==> config.mk <==
export PLATFORM = asap7
export DESIGN_NAME = phy_cfg
export DESIGN_NICKNAME = d
export VERILOG_FILES = /design/src/rtl/phy_cfg.sv
export SDC_FILE = /design/constraint.sdc
export NUM_CORES = 1
export LEC_CHECK = 0
export BUFFER_PORTS_ARGS = -buffer_cell BUFx2_ASAP7_75t_R
export CAP_MARGIN = 10
export CELL_PAD_IN_SITES_DETAIL_PLACEMENT = 0
export CELL_PAD_IN_SITES_GLOBAL_PLACEMENT = 1
export CORE_ASPECT_RATIO = 1.5
export CORE_UTILIZATION = 41
export CORNER = WC
export DETAILED_ROUTE_END_ITERATION = 10
export PLACE_DENSITY_LB_ADDON = 0.1
export SKIP_LAST_GASP = 1
export SYNTH_ARGS = -nofsm -noshare
export SYNTH_HDL_FRONTEND = slang
export SYNTH_SLANG_ARGS = --single-unit
==> constraint.sdc <==
# times in ps, capacitances in fF
create_clock -name clock -period 440 [get_ports clock]
set_input_delay 44 -clock clock [delete_from_list [all_inputs] [get_ports clock]]
set_output_delay 44 -clock clock [all_outputs]
set_load 1 [all_outputs]
==> src/rtl/phy_cfg.sv <==
`default_nettype none
// ============================================================================
// phy_cfg : programs PHY advertisement/control over MDIO, then polls link/speed
// Revision: 1.0
// ============================================================================
module phy_cfg #(
  parameter int unsigned POLL_DIV = 250000,
  parameter int unsigned TIMEOUT  = 127
) (
  input  logic        clock,
  input  logic        reset,
  input  logic        allow_1gbit,
  output logic [4:0]  addr,
  output logic [15:0] wr_data,
  output logic        rd_request,
  output logic        wr_request,
  input  logic        ready,
  input  logic [15:0] rd_data,
  output logic        link_up,
  output logic [1:0]  speed,
  output logic        config_done,
  output logic        mdio_fault
);

  typedef enum logic [1:0] {
    S_ISSUE     = 2'd0,
    S_ACCEPT    = 2'd1,
    S_DONE      = 2'd2,
    S_POLL_WAIT = 2'd3
  } state_t;

  localparam logic [23:0] POLL_LOAD = 24'(POLL_DIV - 1);
  localparam logic [7:0]  TO_LAST   = 8'(TIMEOUT - 1);

  state_t      state_q, state_d;
  logic [1:0]  step_q, step_d;
  logic [4:0]  addr_q, addr_d;
  logic [15:0] wr_data_q, wr_data_d;
  logic        rd_req_q, rd_req_d;
  logic        wr_req_q, wr_req_d;
  logic        link_up_q, link_up_d;
  logic [1:0]  speed_q, speed_d;
  logic        config_done_q, config_done_d;
  logic        mdio_fault_q, mdio_fault_d;
  logic [23:0] poll_cnt_q, poll_cnt_d;
  logic [7:0]  to_cnt_q, to_cnt_d;
  logic        allow_q, allow_d;
  logic        pending_q, pending_d;

  logic [4:0]  step_addr;
  logic [15:0] step_wdata;
  logic        enter_issue;
  logic        fault;
  logic        timed_out;

  // rd_data bits outside the link and speed fields are not decoded
  logic        unused_rd_bits;
  assign unused_rd_bits = ^{rd_data[13:3], rd_data[1:0]};

  always_comb begin
    step_addr  = 5'd0;
    step_wdata = 16'h0000;
    case (step_q)
      2'd0: begin
        step_addr  = 5'd9;
        step_wdata = allow_q ? 16'h0300 : 16'h0000;
      end
      2'd1: begin
        step_addr  = 5'd0;
        step_wdata = 16'h1200;
      end
      2'd2:    step_addr = 5'd1;
      default: step_addr = 5'd17;
    endcase
  end

  always_comb begin
    state_d       = state_q;
    step_d        = step_q;
    addr_d        = addr_q;
    wr_data_d     = wr_data_q;
    rd_req_d      = rd_req_q;
    wr_req_d      = wr_req_q;
    link_up_d     = link_up_q;
    speed_d       = speed_q;
    config_done_d = config_done_q;
    mdio_fault_d  = mdio_fault_q;
    poll_cnt_d    = poll_cnt_q;
    to_cnt_d      = 8'd0;
    allow_d       = allow_1gbit;
    pending_d     = pending_q | (allow_q != allow_1gbit);
    enter_issue   = 1'b0;
    fault         = 1'b0;
    timed_out     = (to_cnt_q == TO_LAST);

    case (state_q)
      S_ISSUE: begin
        if (ready) begin
          state_d   = S_ACCEPT;
          addr_d    = step_addr;
          wr_data_d = step_wdata;
          wr_req_d  = ~step_q[1];
          rd_req_d  = step_q[1];
        end
      end
      S_ACCEPT: begin
        if (!ready) begin
          state_d  = S_DONE;
          rd_req_d = 1'b0;
          wr_req_d = 1'b0;
        end else if (timed_out) begin
          fault = 1'b1;
        end else begin
          to_cnt_d = to_cnt_q + 8'd1;
        end
      end
      S_DONE: begin
        if (ready) begin
          case (step_q)
            2'd0: step_d = 2'd1;
            2'd1: begin
              step_d        = 2'd2;
              config_done_d = 1'b1;
            end
            2'd2: begin
              step_d    = 2'd3;
              link_up_d = rd_data[2];
            end
            default: begin
              step_d     = 2'd2;
              state_d    = S_POLL_WAIT;
              poll_cnt_d = POLL_LOAD;
              // A reserved speed code keeps the previous speed
              if (!link_up_q)
                speed_d = 2'b00;
              else if (rd_data[15:14] != 2'b11)
                speed_d = rd_data[15:14];
            end
          endcase
          if (step_q != 2'd3) begin
            state_d     = S_ISSUE;
            enter_issue = 1'b1;
          end
        end else if (timed_out) begin
          fault = 1'b1;
        end else begin
          to_cnt_d = to_cnt_q + 8'd1;
        end
      end
      default: begin
        if (poll_cnt_q == 24'd0) begin
          state_d     = S_ISSUE;
          enter_issue = 1'b1;
        end else begin
          poll_cnt_d = poll_cnt_q - 24'd1;
        end
      end
    endcase

    if (enter_issue && pending_d) begin
      step_d        = 2'd0;
      config_done_d = 1'b0;
      pending_d     = 1'b0;
    end

    if (fault) begin
      state_d       = S_ISSUE;
      step_d        = 2'd0;
      rd_req_d      = 1'b0;
      wr_req_d      = 1'b0;
      mdio_fault_d  = 1'b1;
      link_up_d     = 1'b0;
      config_done_d = 1'b0;
      pending_d     = 1'b0;
    end
  end

  always_ff @(posedge clock) begin
    if (reset) begin
      state_q       <= S_ISSUE;
      step_q        <= 2'd0;
      addr_q        <= 5'd0;
      wr_data_q     <= 16'h0000;
      rd_req_q      <= 1'b0;
      wr_req_q      <= 1'b0;
      link_up_q     <= 1'b0;
      speed_q       <= 2'b00;
      config_done_q <= 1'b0;
      mdio_fault_q  <= 1'b0;
      poll_cnt_q    <= 24'd0;
      to_cnt_q      <= 8'd0;
      pending_q     <= 1'b0;
    end else begin
      state_q       <= state_d;
      step_q        <= step_d;
      addr_q        <= addr_d;
      wr_data_q     <= wr_data_d;
      rd_req_q      <= rd_req_d;
      wr_req_q      <= wr_req_d;
      link_up_q     <= link_up_d;
      speed_q       <= speed_d;
      config_done_q <= config_done_d;
      mdio_fault_q  <= mdio_fault_d;
      poll_cnt_q    <= poll_cnt_d;
      to_cnt_q      <= to_cnt_d;
      pending_q     <= pending_d;
    end
  end

  // Tracks the input through reset so a level held across reset is not seen as a change
  always_ff @(posedge clock) begin
    allow_q <= allow_d;
  end

  assign addr        = addr_q;
  assign wr_data     = wr_data_q;
  assign rd_request  = rd_req_q;
  assign wr_request  = wr_req_q;
  assign link_up     = link_up_q;
  assign speed       = speed_q;
  assign config_done = config_done_q;
  assign mdio_fault  = mdio_fault_q;

endmodule
`default_nettype wire

==> asap7_excerpts/config.mk <==
# From asap7/config.mk (excerpt)
# The design's config.mk overrides what is set with ?=.
export DONT_USE_CELLS          = *x1p*_ASAP7* *xp*_ASAP7*
export DONT_USE_CELLS          += SDF* ICG*
export MIN_ROUTING_LAYER       ?= M2
export MIN_CLK_ROUTING_LAYER   ?= M4
export MAX_ROUTING_LAYER       ?= M7
==> asap7_excerpts/tech.lef <==
# From asap7/lef/asap7_tech_1x_201209.lef (excerpt)
LAYER M2
  TYPE ROUTING ;
  DIRECTION HORIZONTAL ;
  WIDTH 0.018 ;
  PITCH 0.045 0.036 ;
END M2
LAYER M3
  TYPE ROUTING ;
  DIRECTION VERTICAL ;
  PITCH 0.036 ;
  WIDTH 0.018 ;
END M3
LAYER M4
  TYPE ROUTING ;
  DIRECTION HORIZONTAL ;
  PITCH 0.048 ;
  WIDTH 0.024 ;
END M4
LAYER M5
  TYPE ROUTING ;
  DIRECTION VERTICAL ;
  PITCH 0.048 ;
  WIDTH 0.024 ;
END M5
LAYER M6
  TYPE ROUTING ;
  DIRECTION HORIZONTAL ;
  PITCH 0.064 ;
  WIDTH 0.032 ;
END M6
LAYER M7
  TYPE ROUTING ;
  DIRECTION VERTICAL ;
  PITCH 0.064 ;
  WIDTH 0.032 ;
  TYPE ROUTING ;
  DIRECTION VERTICAL ;
END M7
# From asap7/lef/asap7sc7p5t_28_R_1x_220121a.lef (excerpt)
SITE asap7sc7p5t
  CLASS CORE ;
  SIZE 0.054 BY 0.270 ;
END asap7sc7p5t
==> asap7_excerpts/setRC.tcl <==
# From asap7/setRC.tcl (excerpt)
# Resistance in kohm and capacitance in fF, per um of wire. Final timing uses extracted values instead.
set_layer_rc -layer M2 -resistance 4.62311E-02 -capacitance 1.84542E-01
set_layer_rc -layer M3 -resistance 3.63251E-02 -capacitance 1.53955E-01
set_layer_rc -layer M4 -resistance 2.03083E-02 -capacitance 1.89434E-01
set_layer_rc -layer M5 -resistance 1.93005E-02 -capacitance 1.71593E-01
set_layer_rc -layer M6 -resistance 1.18619E-02 -capacitance 1.76146E-01
set_layer_rc -layer M7 -resistance 1.25311E-02 -capacitance 1.47030E-01
set_wire_rc -signal -resistance 3.23151E-02 -capacitance 1.73323E-01
set_wire_rc -clock -resistance 5.13971E-02 -capacitance 1.44549E-01
==> asap7_excerpts/cells.lib <==
/* Excerpt of the cell library that the flow read, with its values unchanged. Cells: for some kinds
   of gate, the type with the most instances after synthesis (run 1). Some cells of the worst setup
   path after synthesis (run 1) are included. Some of that path's arcs have their delay table, in
   full. Further tables are examples, with their first few index points only. Units and nominal
   conditions, the same in each file, are given once. Everything else is left out. */
/* asap7/lib/NLDM/asap7sc7p5t_AO_RVT_SS_nldm_211120.lib.gz */
library (asap7sc7p5t_AO_RVT_SS_nldm_211120) {
  delay_model : table_lookup;
  capacitive_load_unit (1,ff);
  leakage_power_unit : "1pW";
  time_unit : "1ps";
  voltage_unit : "1V";
  nom_temperature : 100;
  nom_voltage : 0.63;
  operating_conditions (PVT_0P63V_100C) {
    process : 1;
    temperature : 100;
    voltage : 0.63;
  }
  lu_table_template (delay_template_7x7_x1) {
    variable_1 : input_net_transition;
    variable_2 : total_output_net_capacitance;
  }
  cell (AO21x1_ASAP7_75t_R) {
    area : 0.08748;
    pin (Y) {
      direction : output;
      function : "(A1 * A2) + (B)";
      max_capacitance : 46.08;
      timing () {
        related_pin : "A1";
        timing_sense : positive_unate;
        timing_type : combinational;
        cell_rise (delay_template_7x7_x1) {
          index_1 ("5, 10, 20, 40, 80, 160, 320");
          index_2 ("0.72, 1.44, 2.88, 5.76, 11.52, 23.04, 46.08");
          values ( \
            "24.5304, 29.7503, 39.3674, 57.954, 94.8345, 168.413, 315.498", \
            "25.7857, 31.0087, 40.6244, 59.2217, 96.1066, 169.678, 316.783", \
            "28.2136, 33.4025, 43.0214, 61.6233, 98.5143, 172.119, 319.191", \
            "32.5675, 37.8214, 47.4855, 66.1337, 103.036, 176.653, 323.738", \
            "39.0299, 44.3527, 54.1674, 73.0159, 109.924, 183.499, 330.598", \
            "48.1095, 53.6806, 63.6344, 82.4647, 119.665, 193.247, 340.393", \
            "60.5537, 66.573, 76.9538, 95.9927, 133.193, 206.819, 354.409" \
          );
        }
      }
    }
    pin (A1) {
      direction : input;
      capacitance : 0.514506;
      rise_capacitance : 0.514506;
      fall_capacitance : 0.50706;
    }
    pin (A2) {
      direction : input;
      capacitance : 0.528252;
      rise_capacitance : 0.528014;
      fall_capacitance : 0.528252;
    }
    pin (B) {
      direction : input;
      capacitance : 0.529141;
      rise_capacitance : 0.525341;
      fall_capacitance : 0.529141;
    }
  }
}
/* asap7/lib/NLDM/asap7sc7p5t_INVBUF_RVT_SS_nldm_220122.lib.gz */
library (asap7sc7p5t_INVBUF_RVT_SS_nldm_211120) {
  cell (BUFx2_ASAP7_75t_R) {
    area : 0.0729;
    leakage_power () {
      value : 1885.9;
    }
    pin (Y) {
      direction : output;
      function : "A";
      max_capacitance : 92.16;
    }
    pin (A) {
      direction : input;
      capacitance : 0.5065;
      rise_capacitance : 0.5065;
      fall_capacitance : 0.506375;
    }
  }
  cell (INVx1_ASAP7_75t_R) {
    area : 0.04374;
    leakage_power () {
      value : 707.158;
    }
    pin (Y) {
      direction : output;
      function : "!A";
      max_capacitance : 46.08;
    }
    pin (A) {
      direction : input;
      capacitance : 0.578766;
      rise_capacitance : 0.578766;
      fall_capacitance : 0.578112;
    }
  }
}
/* asap7/lib/NLDM/asap7sc7p5t_SEQ_RVT_SS_nldm_220123.lib */
library (asap7sc7p5t_SEQ_RVT_SS_nldm_220123) {
  power_lut_template (passive_power_template_7x1) {
    variable_1 : input_transition_time;
  }
  cell (DFFHQNx1_ASAP7_75t_R) {
    area : 0.2916;
    leakage_power () {
      value : 3148.24;
    }
    pin (QN) {
      direction : output;
      function : "IQN";
      max_capacitance : 46.08;
    }
    pin (CLK) {
      direction : input;
      capacitance : 0.446638;
      rise_capacitance : 0.446567;
      fall_capacitance : 0.446638;
      internal_power () {
        when : "(!D * !QN)";
        fall_power (passive_power_template_7x1) {
          index_1 ("5, 10");
          values ( \
            "0.451302, 0.449199" \
          );
        }
      }
    }
    pin (D) {
      direction : input;
      capacitance : 0.524726;
      rise_capacitance : 0.524726;
      fall_capacitance : 0.518657;
    }
    ff (IQN,IQNN) {
      clocked_on : "CLK";
      next_state : "!D";
    }
  }
}
/* asap7/lib/NLDM/asap7sc7p5t_SIMPLE_RVT_SS_nldm_211120.lib.gz */
library (asap7sc7p5t_SIMPLE_RVT_SS_nldm_211120) {
  lu_table_template (delay_template_7x7_x1) {
    variable_1 : input_net_transition;
    variable_2 : total_output_net_capacitance;
  }
  cell (AND3x1_ASAP7_75t_R) {
    area : 0.08748;
    pin (Y) {
      direction : output;
      function : "(A * B * C)";
      max_capacitance : 46.08;
      timing () {
        related_pin : "A";
        timing_sense : positive_unate;
        timing_type : combinational;
        cell_rise (delay_template_7x7_x1) {
          index_1 ("5, 10, 20, 40, 80, 160, 320");
          index_2 ("0.72, 1.44, 2.88, 5.76, 11.52, 23.04, 46.08");
          values ( \
            "32.363, 38.2503, 48.4639, 67.4339, 104.471, 178.087, 325.214", \
            "33.5846, 39.4372, 49.68, 68.6199, 105.639, 179.299, 326.463", \
            "36.3848, 42.2546, 52.4902, 71.4648, 108.483, 182.143, 329.266", \
            "42.2451, 48.0964, 58.3239, 77.2968, 114.34, 188.013, 335.146", \
            "51.2541, 57.2655, 67.7861, 86.8712, 123.962, 197.656, 344.785", \
            "64.2065, 70.3738, 81.1003, 100.238, 137.65, 211.459, 358.514", \
            "83.2078, 89.9313, 100.73, 120.083, 157.588, 231.931, 379.383" \
          );
        }
      }
    }
    pin (A) {
      direction : input;
      capacitance : 0.548668;
      rise_capacitance : 0.547046;
      fall_capacitance : 0.548668;
    }
    pin (B) {
      direction : input;
      capacitance : 0.511133;
      rise_capacitance : 0.511133;
      fall_capacitance : 0.501984;
    }
    pin (C) {
      direction : input;
      capacitance : 0.510343;
      rise_capacitance : 0.510343;
      fall_capacitance : 0.499426;
    }
  }
}
==> Yosys cells after proc, flatten, opt, wreduce, memory -nomap -nowiden <==
Index checks and enable logic that the tools add are counted.
{ "totals": {"reg_bits": 66, "input_bits": 20, "output_inout_bits": 28, "word_cells": 87} }
{ "classes": {"add_sub_neg": 2, "eq_ne": 15, "n_mux": 34, "n_bitwise": 4, "reduce_logical": 18} }
{ "ops": {"columns": ["operator", "n"], "rows": [
  ["$mux 24", 3],
  ["$pmux 24 s2", 1],
  ["$pmux 13 s2", 1],
  ["$logic_not 24->1", 1],
  ["$mux 8", 3],
  ["$sub 24x1->24 const B", 1],
  ["$mux 2", 8],
  ["$pmux 8 s2", 1],
  ["$pmux 5 s3", 1],
  ["$ne 2x2->1 const B", 6],
  ["$mux 10", 1],
  ["$mux 1", 9],
  ["$reduce_and 3->1", 3],
  ["$add 8x1->8 const B", 1],
  ["$eq 8x7->1 const B", 1],
  ["$pmux 1 s2", 4],
  ["$reduce_and 4->1", 2],
  ["$pmux 2 s3", 1],
  ["$reduce_or 3->1", 2],
  ["$reduce_and 5->1", 1],
  ["$eq 2x1->1 const B", 2],
  ["$eq 2x2->1 const B", 2],
  ["$logic_not 2->1", 2],
  ["$ne 2x1->1 const B", 2],
  ["10 further kinds", 14]
]} }

==> Longest topological paths before layout <==
Gate-level depths: netlist (run 1).
{ "logic_depth": {"word_depth": 6, "mapped_depth": 8, "ltp_nobuf": 5} }

==> Worst setup path before layout (run 1) <==
Ideal clock, no wire load.
{ "synth_timing": {"kind": "flip-flop to flip-flop", "start": "register poll_cnt_q[5]", "end": "register poll_cnt_q[11]", "setup_ps": 27.3, "arrival_ps": 421.1, "required_time_ps": 412.7, "path_slack_ps": -8.4, "stages_incl_launch_ff": 9, "n_path_buf": 3, "synth_period_minus_slack_ps": 448.4, "path_cell_list": "DFFHQNx1 > AND3x1 > BUFx3 > AND5x2 > AO21x1 > BUFx6f > AND2x2 > AO32x1 > BUFx3"} }
{ "synth_via": {"elab_chain_len": 3, "elab_cells_between_ends": 6, "classes_between": "add/sub (1); eq/ne (1); mux (2); reduce/logical (2)"} }
{ "synth_rtl": {"columns": ["element", "line", "rtl"], "rows": [
  ["start: declaration", "45", "logic [23:0] poll_cnt_q, poll_cnt_d;"],
  ["start signal: assignment", "204", "poll_cnt_q <= poll_cnt_d;"],
  ["$sub 24x1->24 / $logic_not 24->1 (equally long branches)", "155, 151", null],
  ["$mux 24 / $ne 2x1->1 (equally long branches)", null, null],
  ["$pmux 24 s2 / $reduce_and 4->1 (equally long branches)", null, null]
]} }
Parallel ways exist; a longest one is shown, timed or not. The select of a mux whose other input is x is not followed.
A chain may end at the register's enable or synchronous reset.

==> Worst setup path after layout (run 1) <==
{ "layout_timing": {"start": "register poll_cnt_q[12]", "end": "register poll_cnt_q[9]"} }
{ "layout_via": {"elab_chain_len": 3} }
{ "layout_rtl": {"columns": ["element", "line", "rtl"], "rows": [
  ["$logic_not 24->1", "151", "if (poll_cnt_q == 24'd0) begin"],
  ["$ne 2x1->1 (no line)", null, null],
  ["$reduce_and 4->1 (no line)", null, null]
]} }
Every way passes these cells.

==> Cells and area after synthesis (run 1), for the excerpt's cell types <==
{ "synth_cells_by_type": {"columns": ["cell_type", "n", "total_area_um2"], "rows": [
  ["DFFHQNx1", 51, 14.872],
  ["BUFx2", 40, 2.916],
  ["INVx1", 31, 1.356],
  ["AND3x1", 24, 2.100],
  ["AO21x1", 18, 1.575],
  ["other types (26)", 195, 21.083],
  ["total", 359, 43.900]
]} }

==> Cell delays on the worst setup path before layout (run 1) <==
Ideal clock, no wire load.
{ "synth_path_start": {"kind": "flip-flop to flip-flop", "launch_clk_at_ps": 0.0} }
{ "synth_path_arcs": {"columns": ["cell_type", "arc", "edges", "in_slew_ps", "output_load_fF", "cell_delay_ps", "out_arrival_ps"], "rows": [
  ["DFFHQNx1", "CLK->QN", "rise->rise", 0.0, 4.43, 98.6, 98.6],
  ["AND3x1", "A->Y", "rise->rise", 79.5, 0.59, 50.0, 148.7],
  ["BUFx3", "A->Y", "rise->rise", 20.2, 5.35, 36.7, 185.4],
  ["AND5x2", "C->Y", "rise->rise", 31.5, 2.05, 63.9, 249.3],
  ["AO21x1", "A1->Y", "rise->rise", 30.9, 1.63, 37.1, 286.4],
  ["BUFx6f", "A->Y", "rise->rise", 30.2, 6.10, 33.6, 320.0],
  ["AND2x2", "B->Y", "rise->rise", 21.0, 2.87, 38.8, 358.8],
  ["AO32x1", "B2->Y", "rise->rise", 28.8, 0.59, 37.6, 396.3],
  ["BUFx3", "A->Y", "rise->rise", 19.9, 0.52, 24.7, 421.1]
]} }
{ "synth_capture": {"arrival_ps": 421.1, "required_time_ps": 412.7, "path_slack_ps": -8.4} }

==> flow_summary.ini, run 1 <==
[run_status]
status = completed

[die]
die_h_microns = 14.67
core_sq_um = 104.0
die_width_microns = 10.45
ioPinCount = 48
fp.dieArea_sq_um = 153.3
start_util_pct = 42.23
row_count = 46

[synthesis]
synth_top_area_share_pct = 33.88
post-synth-top-area-cell = DFFHQNx1
syn_inst = 359
synth_area_leaders = DFFHQNx1 34%, BUFx2 6.6%, NAND2x1 5.4%
ys.flop_type = DFFHQNx1
syn_avg_cell_area_sq_um = 0.1223
yosysUniqueCellTypes = 31
yosysMostFrequentCell = DFFHQNx1
postSynth.asyncResetShare_pct = 0
synthTopCellsByCount = 51 x DFFHQNx1, 40 x BUFx2, 31 x INVx1
ys_warn_count = 1
syn-cell-area_sq_um = 43.90
seq_area_frac_synth_pct = 33.88
synth-seq-cells = 51

[drt]
top_layer_used = M5
remaining_drc_errors = 0
wl_m4_microns = 29
drtAntennaViolNets = 0
num_vias = 3163
route.m3.wl_microns = 502
drtPass1Iterations = 4
routedWlPerCell_microns = 1.854
drt-initial-drc-count = 63
drt_wl_total_microns = 901
wl_m2_microns = 344
avgViaCountPerCell = 6.508

[setup_path]
cp.arrival_ps = 488
path_class = flop to flop
worstSetupStartpointType = flop
crit_path_max_fanout = 6
crit_required_ps = 506
cp-end-kind = flop

[grt]
overflow = 0
grt_first_pass_wirelength_microns = 1452
grtUsageTotal_pct = 7.397
grt_pass1_vias = 3064
grt_max_degree = 33

[place]
hpwl_microns = 673.7
dp_slack_ps = 10.89
dpl_cell_area_sq_um = 47.78
portBuffers = 19
gp_congestion = 0.5437

[sta]
max_freq_mhz = 2369
min_period_ps = 422.1
final_hold_viol_count = 0
tns_ps = 0
relSlewSlack_pct = 46.84
setup_viol = 0
worst_slew_pin_slew_ps = 170.1
final_max_slew_viol_count = 0
skew_ps = 6.832
rsz0062_at_grt = false
worst_slack_ps = 17.90
finalCritPeriodShare_pct = 95.93

[cells_and_area]
antenna_cells = 0
n_fill_cell = 598
utilization_pct = 47.29
area_growth_pct = 11.99
drive_above_1_share_pct = 32.74
multi_input_area_sq_um = 23.85
seqCellArea_sq_um = 14.87
stdcell_area_sq_um = 49.16
nNetsFinal = 414

[clock_tree]
insertion_delay_ps = 86
cts.path.max_buffers = 2
numCtsBuffers = 5
htree_levels = 2
cts.clk_slew.worst_paths_ps = 45
root_buffer = BUFx4
cts_tree = built
cts_sinks = 51

[job]
cap_viol_max_count = 0

[min_path]
min_path_type = input pin to flop

[pwr]
power_density_nw_per_um2 = 4373
p_leak_nw = 696.6
power.total_mw = 0.2150
ir_worst_vdd_uv = 2214
flip-flops by register name, summed over array words and instances (netlist names):
name and count:
to_cnt_q 8, wr_data 3, step_q 2, state_q 2, rd_request 1, config_done 1, poll_cnt_q 24, speed 2
pending_q 1, allow_q 1, wr_request 1, link_up 1, addr 3, mdio_fault 1
cells in the final DEF (no fill, tap or decap), types with 3 or more instances in the layout:
cell / netlist / layout
BUFx2: 40 / 56
DFFHQNx1: 51 / 51
INVx1: 31 / 31
NAND2x1: 27 / 26
AND3x1: 24 / 24
OA21x2: 19 / 19
AO21x1: 18 / 18
OR3x1: 18 / 18
OR4x1: 16 / 16
AND4x1: 17 / 16
TIELOx1: 1 / 15
NOR2x1: 14 / 14
AND2x2: 13 / 12
AOI21x1: 10 / 10
OA211x2: 9 / 9
AND5x1: 8 / 8
OR2x2: 5 / 5
AOI211x1: 5 / 5
BUFx4: 0 / 5
OA22x2: 4 / 4
NAND3x1: 4 / 4
BUFx3: 3 / 4
XOR2x2: 3 / 3
path summary, 6_finish.rpt:
kind / start / endpoint / slack [ps] / cells past startpoint
worst max-delay path: poll_cnt_q[12]$_SDFFE_PP0P_ / poll_cnt_q[9]$_SDFFE_PP0P_ / 18 / 6
worst min-delay path: rd_data[15] / speed[1]$_SDFFE_PP0P_ / 3 / 4
worst max register to register: poll_cnt_q[12]$_SDFFE_PP0P_ / poll_cnt_q[9]$_SDFFE_PP0P_ / 18 / 6
worst min register to register: config_done$_SDFFE_PP0P_ / config_done$_SDFFE_PP0P_ / 78 / 1
area by class of cell:
class / count / area share [%]
Multi-Input combinational cell: 228 / 48.52
Clock inverter: 1 / 0.1483
Clock buffer: 6 / 1.928
Timing Repair Buffer: 62 / 9.609
Tie cell: 15 / 1.335
Sequential cell: 51 / 30.25
Inverter: 31 / 2.758
Tap cell: 92 / 5.457
report_power, final:
| group | internal [mW] | switching (mW) |
|---|---|---|
| registers | 0.110 | 0.00155 |
| clock network | 0.0348 | 0.0356 |
| logic | 0.0154 | 0.0171 |
what timing repair did:
action                                  in CTS  in global routing
hold buffers                                 3                  1
endpoints found under the setup margin       0                  4
setup buffers                                0                  0
hold endpoints to repair                     2                  1
gates resized for setup                      0                  2
stage by stage:
step / hold WS [ps] / instances
final: 3.415 / 486
after global routing: 3.325 / 486
after CTS: 0.9929 / 485
after detailed placement: 57.71 / 475
after global placement: 57.33 / 475
after floorplan: 27.98 / 373
per-layer routing:
layer  vias up  GRT usage, %
M1        1298             -
M2        1753         14.01
M3          87         17.75
M4          25         1.446
M5           0         2.116
M6           0             0
M7           -             0
critical path, cell delays in order, from the launching register on:
cell and delay (ps):
DFFHQNx1 93, AND4x2 70, AND5x1 72, AO21x1 38, BUFx2 43, AND2x4 42, AO221x1 43
kinds of logic (layout without fill, tap and decap cells):
| group | after synthesis | count (layout) | share of synthesized area, % |
|---|---|---|---|
| buffers and inverters | 79 | 100 | 11.99 |
| AND/OR/NAND/NOR | 149 | 149 | 32.98 |
| flip-flops | 51 | 51 | 33.88 |
| other | 1 | 15 | 0.09963 |
| AO/OA/AOI/OAI | 74 | 74 | 19.23 |
| XOR/XNOR | 5 | 5 | 1.827 |
Power figures use the tool's default switching activity.
==> inputs of run 2 (changes only) <==
--- a/config.mk
+++ b/config.mk
@@ -14,6 +14,7 @@
 export CORNER = WC
 export DETAILED_ROUTE_END_ITERATION = 10
 export PLACE_DENSITY_LB_ADDON = 0.1
+export REMOVE_ABC_BUFFERS = 1
 export SKIP_LAST_GASP = 1
 export SYNTH_ARGS = -nofsm -noshare
 export SYNTH_HDL_FRONTEND = slang
==> flow_summary.ini, run 2 (synthesis results as in run 1) <==
[setup_path]
critical_path_buf_inv_count = 1
reg2reg_slack_ps = 13
crit_path_max_fanout = 9
reg2reg_from = poll_cnt_q[4]$_SDFFE_PP0P_
crit_required_ps = 521
r2r_cells = 6
cp-end-kind = flop
timing.rr.end = step_q[1]$_SDFFE_PP0P_
worstSetupStartpointType = flop
path_class = flop to flop
max_stage_delay_ps = 95
worstSetupPathDepth = 6
critPathTopFamily = simple AND/OR/NAND/NOR gates
crit_chain = AND5x2 > BUFx2 > AND3x1 > AND5x1 > OR4x1 > NOR2x1
cp.arrival_ps = 508
slowest_stage = DFFHQNx1

[drt]
wl_m4_microns = 32
drtPass1Iterations = 2
wl_m2_microns = 327
route.m3.wl_microns = 496
remaining_drc_errors = 0
drt_wl_total_microns = 881
drtAntennaViolNets = 0
avgViaCountPerCell = 6.392
drt-initial-drc-count = 61
routedWlPerCell_microns = 1.798
num_vias = 3132

[die]
die_h_microns = 14.67
start_util_pct = 42.23
row_count = 46
core_sq_um = 104.0
ioPinCount = 48
fp.dieArea_sq_um = 153.3
die_width_microns = 10.45

[min_path]
hold_end = link_up$_SDFFE_PP0P_
hp-start = rd_data[2]
min_path_type = input pin to flop
hold_path_depth = 2

[cells_and_area]
multi_input_area_sq_um = 23.72
n_fill_cell = 598
regMostFlops = poll_cnt_q
largest_reg_flops = 24
area_growth_pct = 12.39
stdcell_area_sq_um = 49.34
final_common_cell = BUFx2
reg.largest.list = poll_cnt_q (24), to_cnt_q (8)
seqCellArea_sq_um = 14.87
final_cell_mix = 59 x BUFx2, 51 x DFFHQNx1, 31 x INVx1
antenna_cells = 0
nNetsFinal = 418
drive_above_1_share_pct = 32.91

[pwr]
internal_power_mw = 0.1603
clock_power_share_pct = 32.4
p_leak_nw = 702.6
power_density_nw_per_um2 = 4334
power_switching_mw = 0.05286
p_seq_share_pct = 52.2
power.total_mw = 0.2139
ir_worst_vdd_uv = 1706
swShare_pct = 24.72
p_comb_share_pct = 15.5

[clock_tree]
cts_tree = built
insertion_delay_ps = 84
cts_sinks = 51
cts.path.max_buffers = 2
root_buffer = BUFx4
cts.clk_slew.worst_paths_ps = 42
htree_levels = 2
numCtsBuffers = 5

[run_status]
status = completed

[sta]
relSlewSlack_pct = 44.90
max_freq_mhz = 2342
final_max_slew_viol_count = 0
worst_slew_pin_slew_ps = 176.3
final_hold_viol_count = 0
skew_ps = 5.118
min_period_ps = 427.0
finalCritPeriodShare_pct = 97.04
rsz0062_at_grt = false
tns_ps = 0
setup_viol = 0

[grt]
grt_max_degree = 33
overflow = 0
grt_pass1_vias = 3032
grt_first_pass_wirelength_microns = 1432
grtUsageTotal_pct = 7.227

[place]
hpwl_microns = 666.3
dpl_cell_area_sq_um = 48.07
portBuffers = 19
gp_congestion = 0.5439

[job]
cap_viol_max_count = 0
-- run 2: worst max path at each step --
stage,start,endpoint,slack [ps]
floorplan,poll_cnt_q[1]$_SDFFE_PP0P_,poll_cnt_q[9]$_SDFFE_PP0P_,-71
global placement,poll_cnt_q[4]$_SDFFE_PP0P_,poll_cnt_q[3]$_SDFFE_PP0P_,10
detailed placement,poll_cnt_q[4]$_SDFFE_PP0P_,poll_cnt_q[17]$_SDFFE_PP0P_,7
CTS,poll_cnt_q[2]$_SDFFE_PP0P_,poll_cnt_q[17]$_SDFFE_PP0P_,6
global route,poll_cnt_q[12]$_SDFFE_PP0P_,poll_cnt_q[17]$_SDFFE_PP0P_,3
finish,poll_cnt_q[4]$_SDFFE_PP0P_,step_q[1]$_SDFFE_PP0P_,13
-- run 2: layout make-up --
cell class,count,area share [%]
Tap cell,92,5.437
Clock inverter,1,0.1478
Tie cell,15,1.330
Sequential cell,51,30.14
Clock buffer,6,1.921
Multi-Input combinational cell,228,48.08
Timing Repair Buffer,66,10.20
Inverter,31,2.748
-- run 2: per-layer routing --
| metal | share of wire (%) | global-route usage (%) | vias up |
|---|---|---|---|
| M5 | 2.8 | 2.035 | 0 |
| M2 | 37 | 14.11 | 1708 |
| M7 | 0 | 0 | - |
| M3 | 56 | 16.98 | 94 |
| M6 | 0 | 0 | 0 |
| M4 | 3.6 | 1.420 | 24 |
| M1 | - | - | 1306 |
-- run 2: what timing repair did --
action | in CTS | in global routing
hold buffers | 3 | 0
setup buffers | 0 | 0
endpoints found under the hold margin | 2 | 0
resized for setup | 0 | 2
endpoints found under the setup margin | 0 | 8
-- run 2: stage by stage --
stage	utilization (%)	setup slack (ps)	instances	hold slack, ps
final	47.46	13.04	490	5.167
after global routing	47.46	2.775	490	0.5804
after CTS	47.43	5.610	490	2.680
after detailed placement	46.24	7.067	480	56.82
after global placement	46.24	10.33	480	56.45
after floorplan	-	-70.94	325	27.98
-- run 2: power groups by stage --
stage / clock (mW) / sequential [mW] / combinational (mW)
2_1_floorplan: 0 / 0.117 / 0.0234
3_3_place_gp: 0 / 0.116 / 0.0326
3_5_place_dp: 0 / 0.116 / 0.0328
4_1_cts: 0.0708 / 0.112 / 0.0332
5_1_grt: 0.0731 / 0.112 / 0.0349
6_report: 0.0692 / 0.112 / 0.0331
==> inputs of run 3 (changes only) <==
--- a/config.mk
+++ b/config.mk
@@ -14,6 +14,7 @@
 export CORNER = WC
 export DETAILED_ROUTE_END_ITERATION = 10
 export PLACE_DENSITY_LB_ADDON = 0.1
+export RECOVER_POWER = 100
 export REMOVE_ABC_BUFFERS = 1
 export SKIP_LAST_GASP = 1
 export SYNTH_ARGS = -nofsm -noshare
==> flow_summary.ini, run 3 (synthesis results as in run 1) <==
[sta]
setup_viol = 0
hold_slack_ps = 5.166
min_period_ps = 427.0
rsz0062_at_grt = false
final_max_slew_viol_count = 0
skew_ps = 5.118
tns_ps = 0
worst_slack_ps = 13.00
finalCritPeriodShare_pct = 97.05
final_hold_viol_count = 0
relSlewSlack_pct = 44.89
worst_slew_pin_slew_ps = 176.3
max_freq_mhz = 2342

[cells_and_area]
final_common_cell = BUFx2
final_cell_mix = 61 x BUFx2, 51 x DFFHQNx1, 31 x INVx1
regMostFlops = poll_cnt_q
largest_reg_flops = 24
stdcell_area_sq_um = 49.19
antenna_cells = 0
drive_above_1_share_pct = 32.91
area_growth_pct = 12.06
nNetsFinal = 418
reg.largest.list = poll_cnt_q (24), to_cnt_q (8)

[clock_tree]
cts_sinks = 51
numCtsBuffers = 5
cts_setup_buffers = 0
cts_tree = built
insertion_delay_ps = 84
cts.path.max_buffers = 2
htree_levels = 2
root_buffer = BUFx4
cts.clk_slew.worst_paths_ps = 42

[setup_path]
r2r_cells = 6
cp-end-kind = flop
crit_path_max_fanout = 9
reg2reg_from = poll_cnt_q[4]$_SDFFE_PP0P_
startpoint = poll_cnt_q[4]$_SDFFE_PP0P_
critPathTopFamily = simple AND/OR/NAND/NOR gates
crit_chain = AND5x2 > BUFx2 > AND3x1 > AND5x1 > OR4x1 > NOR2x1
cp.arrival_ps = 508
critical_path_buf_inv_count = 1
max_stage_delay_ps = 95
worstSetupPathDepth = 6
slowest_stage = DFFHQNx1
worstSetupStartpointType = flop
crit_required_ps = 521
path_class = flop to flop

[drt]
routedWlPerCell_microns = 1.800
avgViaCountPerCell = 6.390
drt-initial-drc-count = 61
remaining_drc_errors = 0
drt_wl_total_microns = 882
drtPass1Iterations = 2
drtAntennaViolNets = 0
num_vias = 3131

[pwr]
ir_worst_vdd_uv = 1706
p_leak_nw = 693.8
power_density_nw_per_um2 = 4347

[die]
die_width_microns = 10.45
core_sq_um = 104.0
row_count = 46
die_h_microns = 14.67
ioPinCount = 48
start_util_pct = 42.23
fp.dieArea_sq_um = 153.3

[place]
dp_slack_ps = 7.067
hpwl_microns = 666.3
portBuffers = 19
dpl_cell_area_sq_um = 48.07
gp_congestion = 0.5439

[grt]
overflow = 0
grt_max_degree = 33
grt_first_pass_wirelength_microns = 1432
grtUsageTotal_pct = 7.227
grt_pass1_vias = 3032

[min_path]
hold_path_depth = 2
min_path_type = input pin to flop
hp-start = rd_data[2]

[job]
cap_viol_max_count = 0

[run_status]
status = completed
[run 3: cell count changes in the layout (fill, tap and decap cells not counted)]
| cell | before | now |
|---|---|---|
| BUFx6f | 2 | 0 |
| BUFx2 | 59 | 61 |
[run 3: path summary, 6_finish.rpt]
| check | endpoint | slack (ps) |
|---|---|---|
| hold reg to reg | config_done$_SDFFE_PP0P_ | 78 |
| setup reg to reg | step_q[1]$_SDFFE_PP0P_ | 13 |
| setup / recovery | step_q[1]$_SDFFE_PP0P_ | 13 |
| hold / removal | link_up$_SDFFE_PP0P_ | 5 |
[run 3: power by group]
part	leakage (nW)	internal [mW]	switching, mW
combinational	543	0.0156	0.0169
clock	19.2	0.0348	0.0344
sequential	131	0.110	0.00150
[run 3: final cells by class]
class / instances / area [sq um]
Clock buffer: 6 / 0.9477
Tap cell: 92 / 2.683
Clock inverter: 1 / 0.07290
Multi-Input combinational cell: 228 / 23.72
Timing Repair Buffer: 66 / 4.884
Fill cell: 599 / 54.76
Inverter: 31 / 1.356
Sequential cell: 51 / 14.87
Tie cell: 15 / 0.6561
[run 3: layer usage]
metal	vias up	wire (microns)	track usage, %	share of wire [%]
M4	24	32	1.420	3.6
M3	92	496	16.98	56
M6	0	0	0	0
M7	-	0	0	0
M1	1306	-	-	-
M5	0	25	2.035	2.8
M2	1709	328	14.11	37
[run 3: repair_timing]
item / CTS / global route
gates resized for setup: 0 / 2
endpoints found under the hold margin: 2 / 0
hold buffers: 3 / 0
endpoints found under the setup margin: 0 / 8
[run 3: metrics by stage]
| step | instances | total power, mW | utilization, % |
|---|---|---|---|
| floorplan | 325 | 0.1400 | - |
| global placement | 480 | 0.1488 | 46.24 |
| detailed placement | 480 | 0.1490 | 46.24 |
| CTS | 490 | 0.2156 | 47.43 |
| global route | 490 | 0.2196 | 47.32 |
| finish | 490 | 0.2138 | 47.32 |
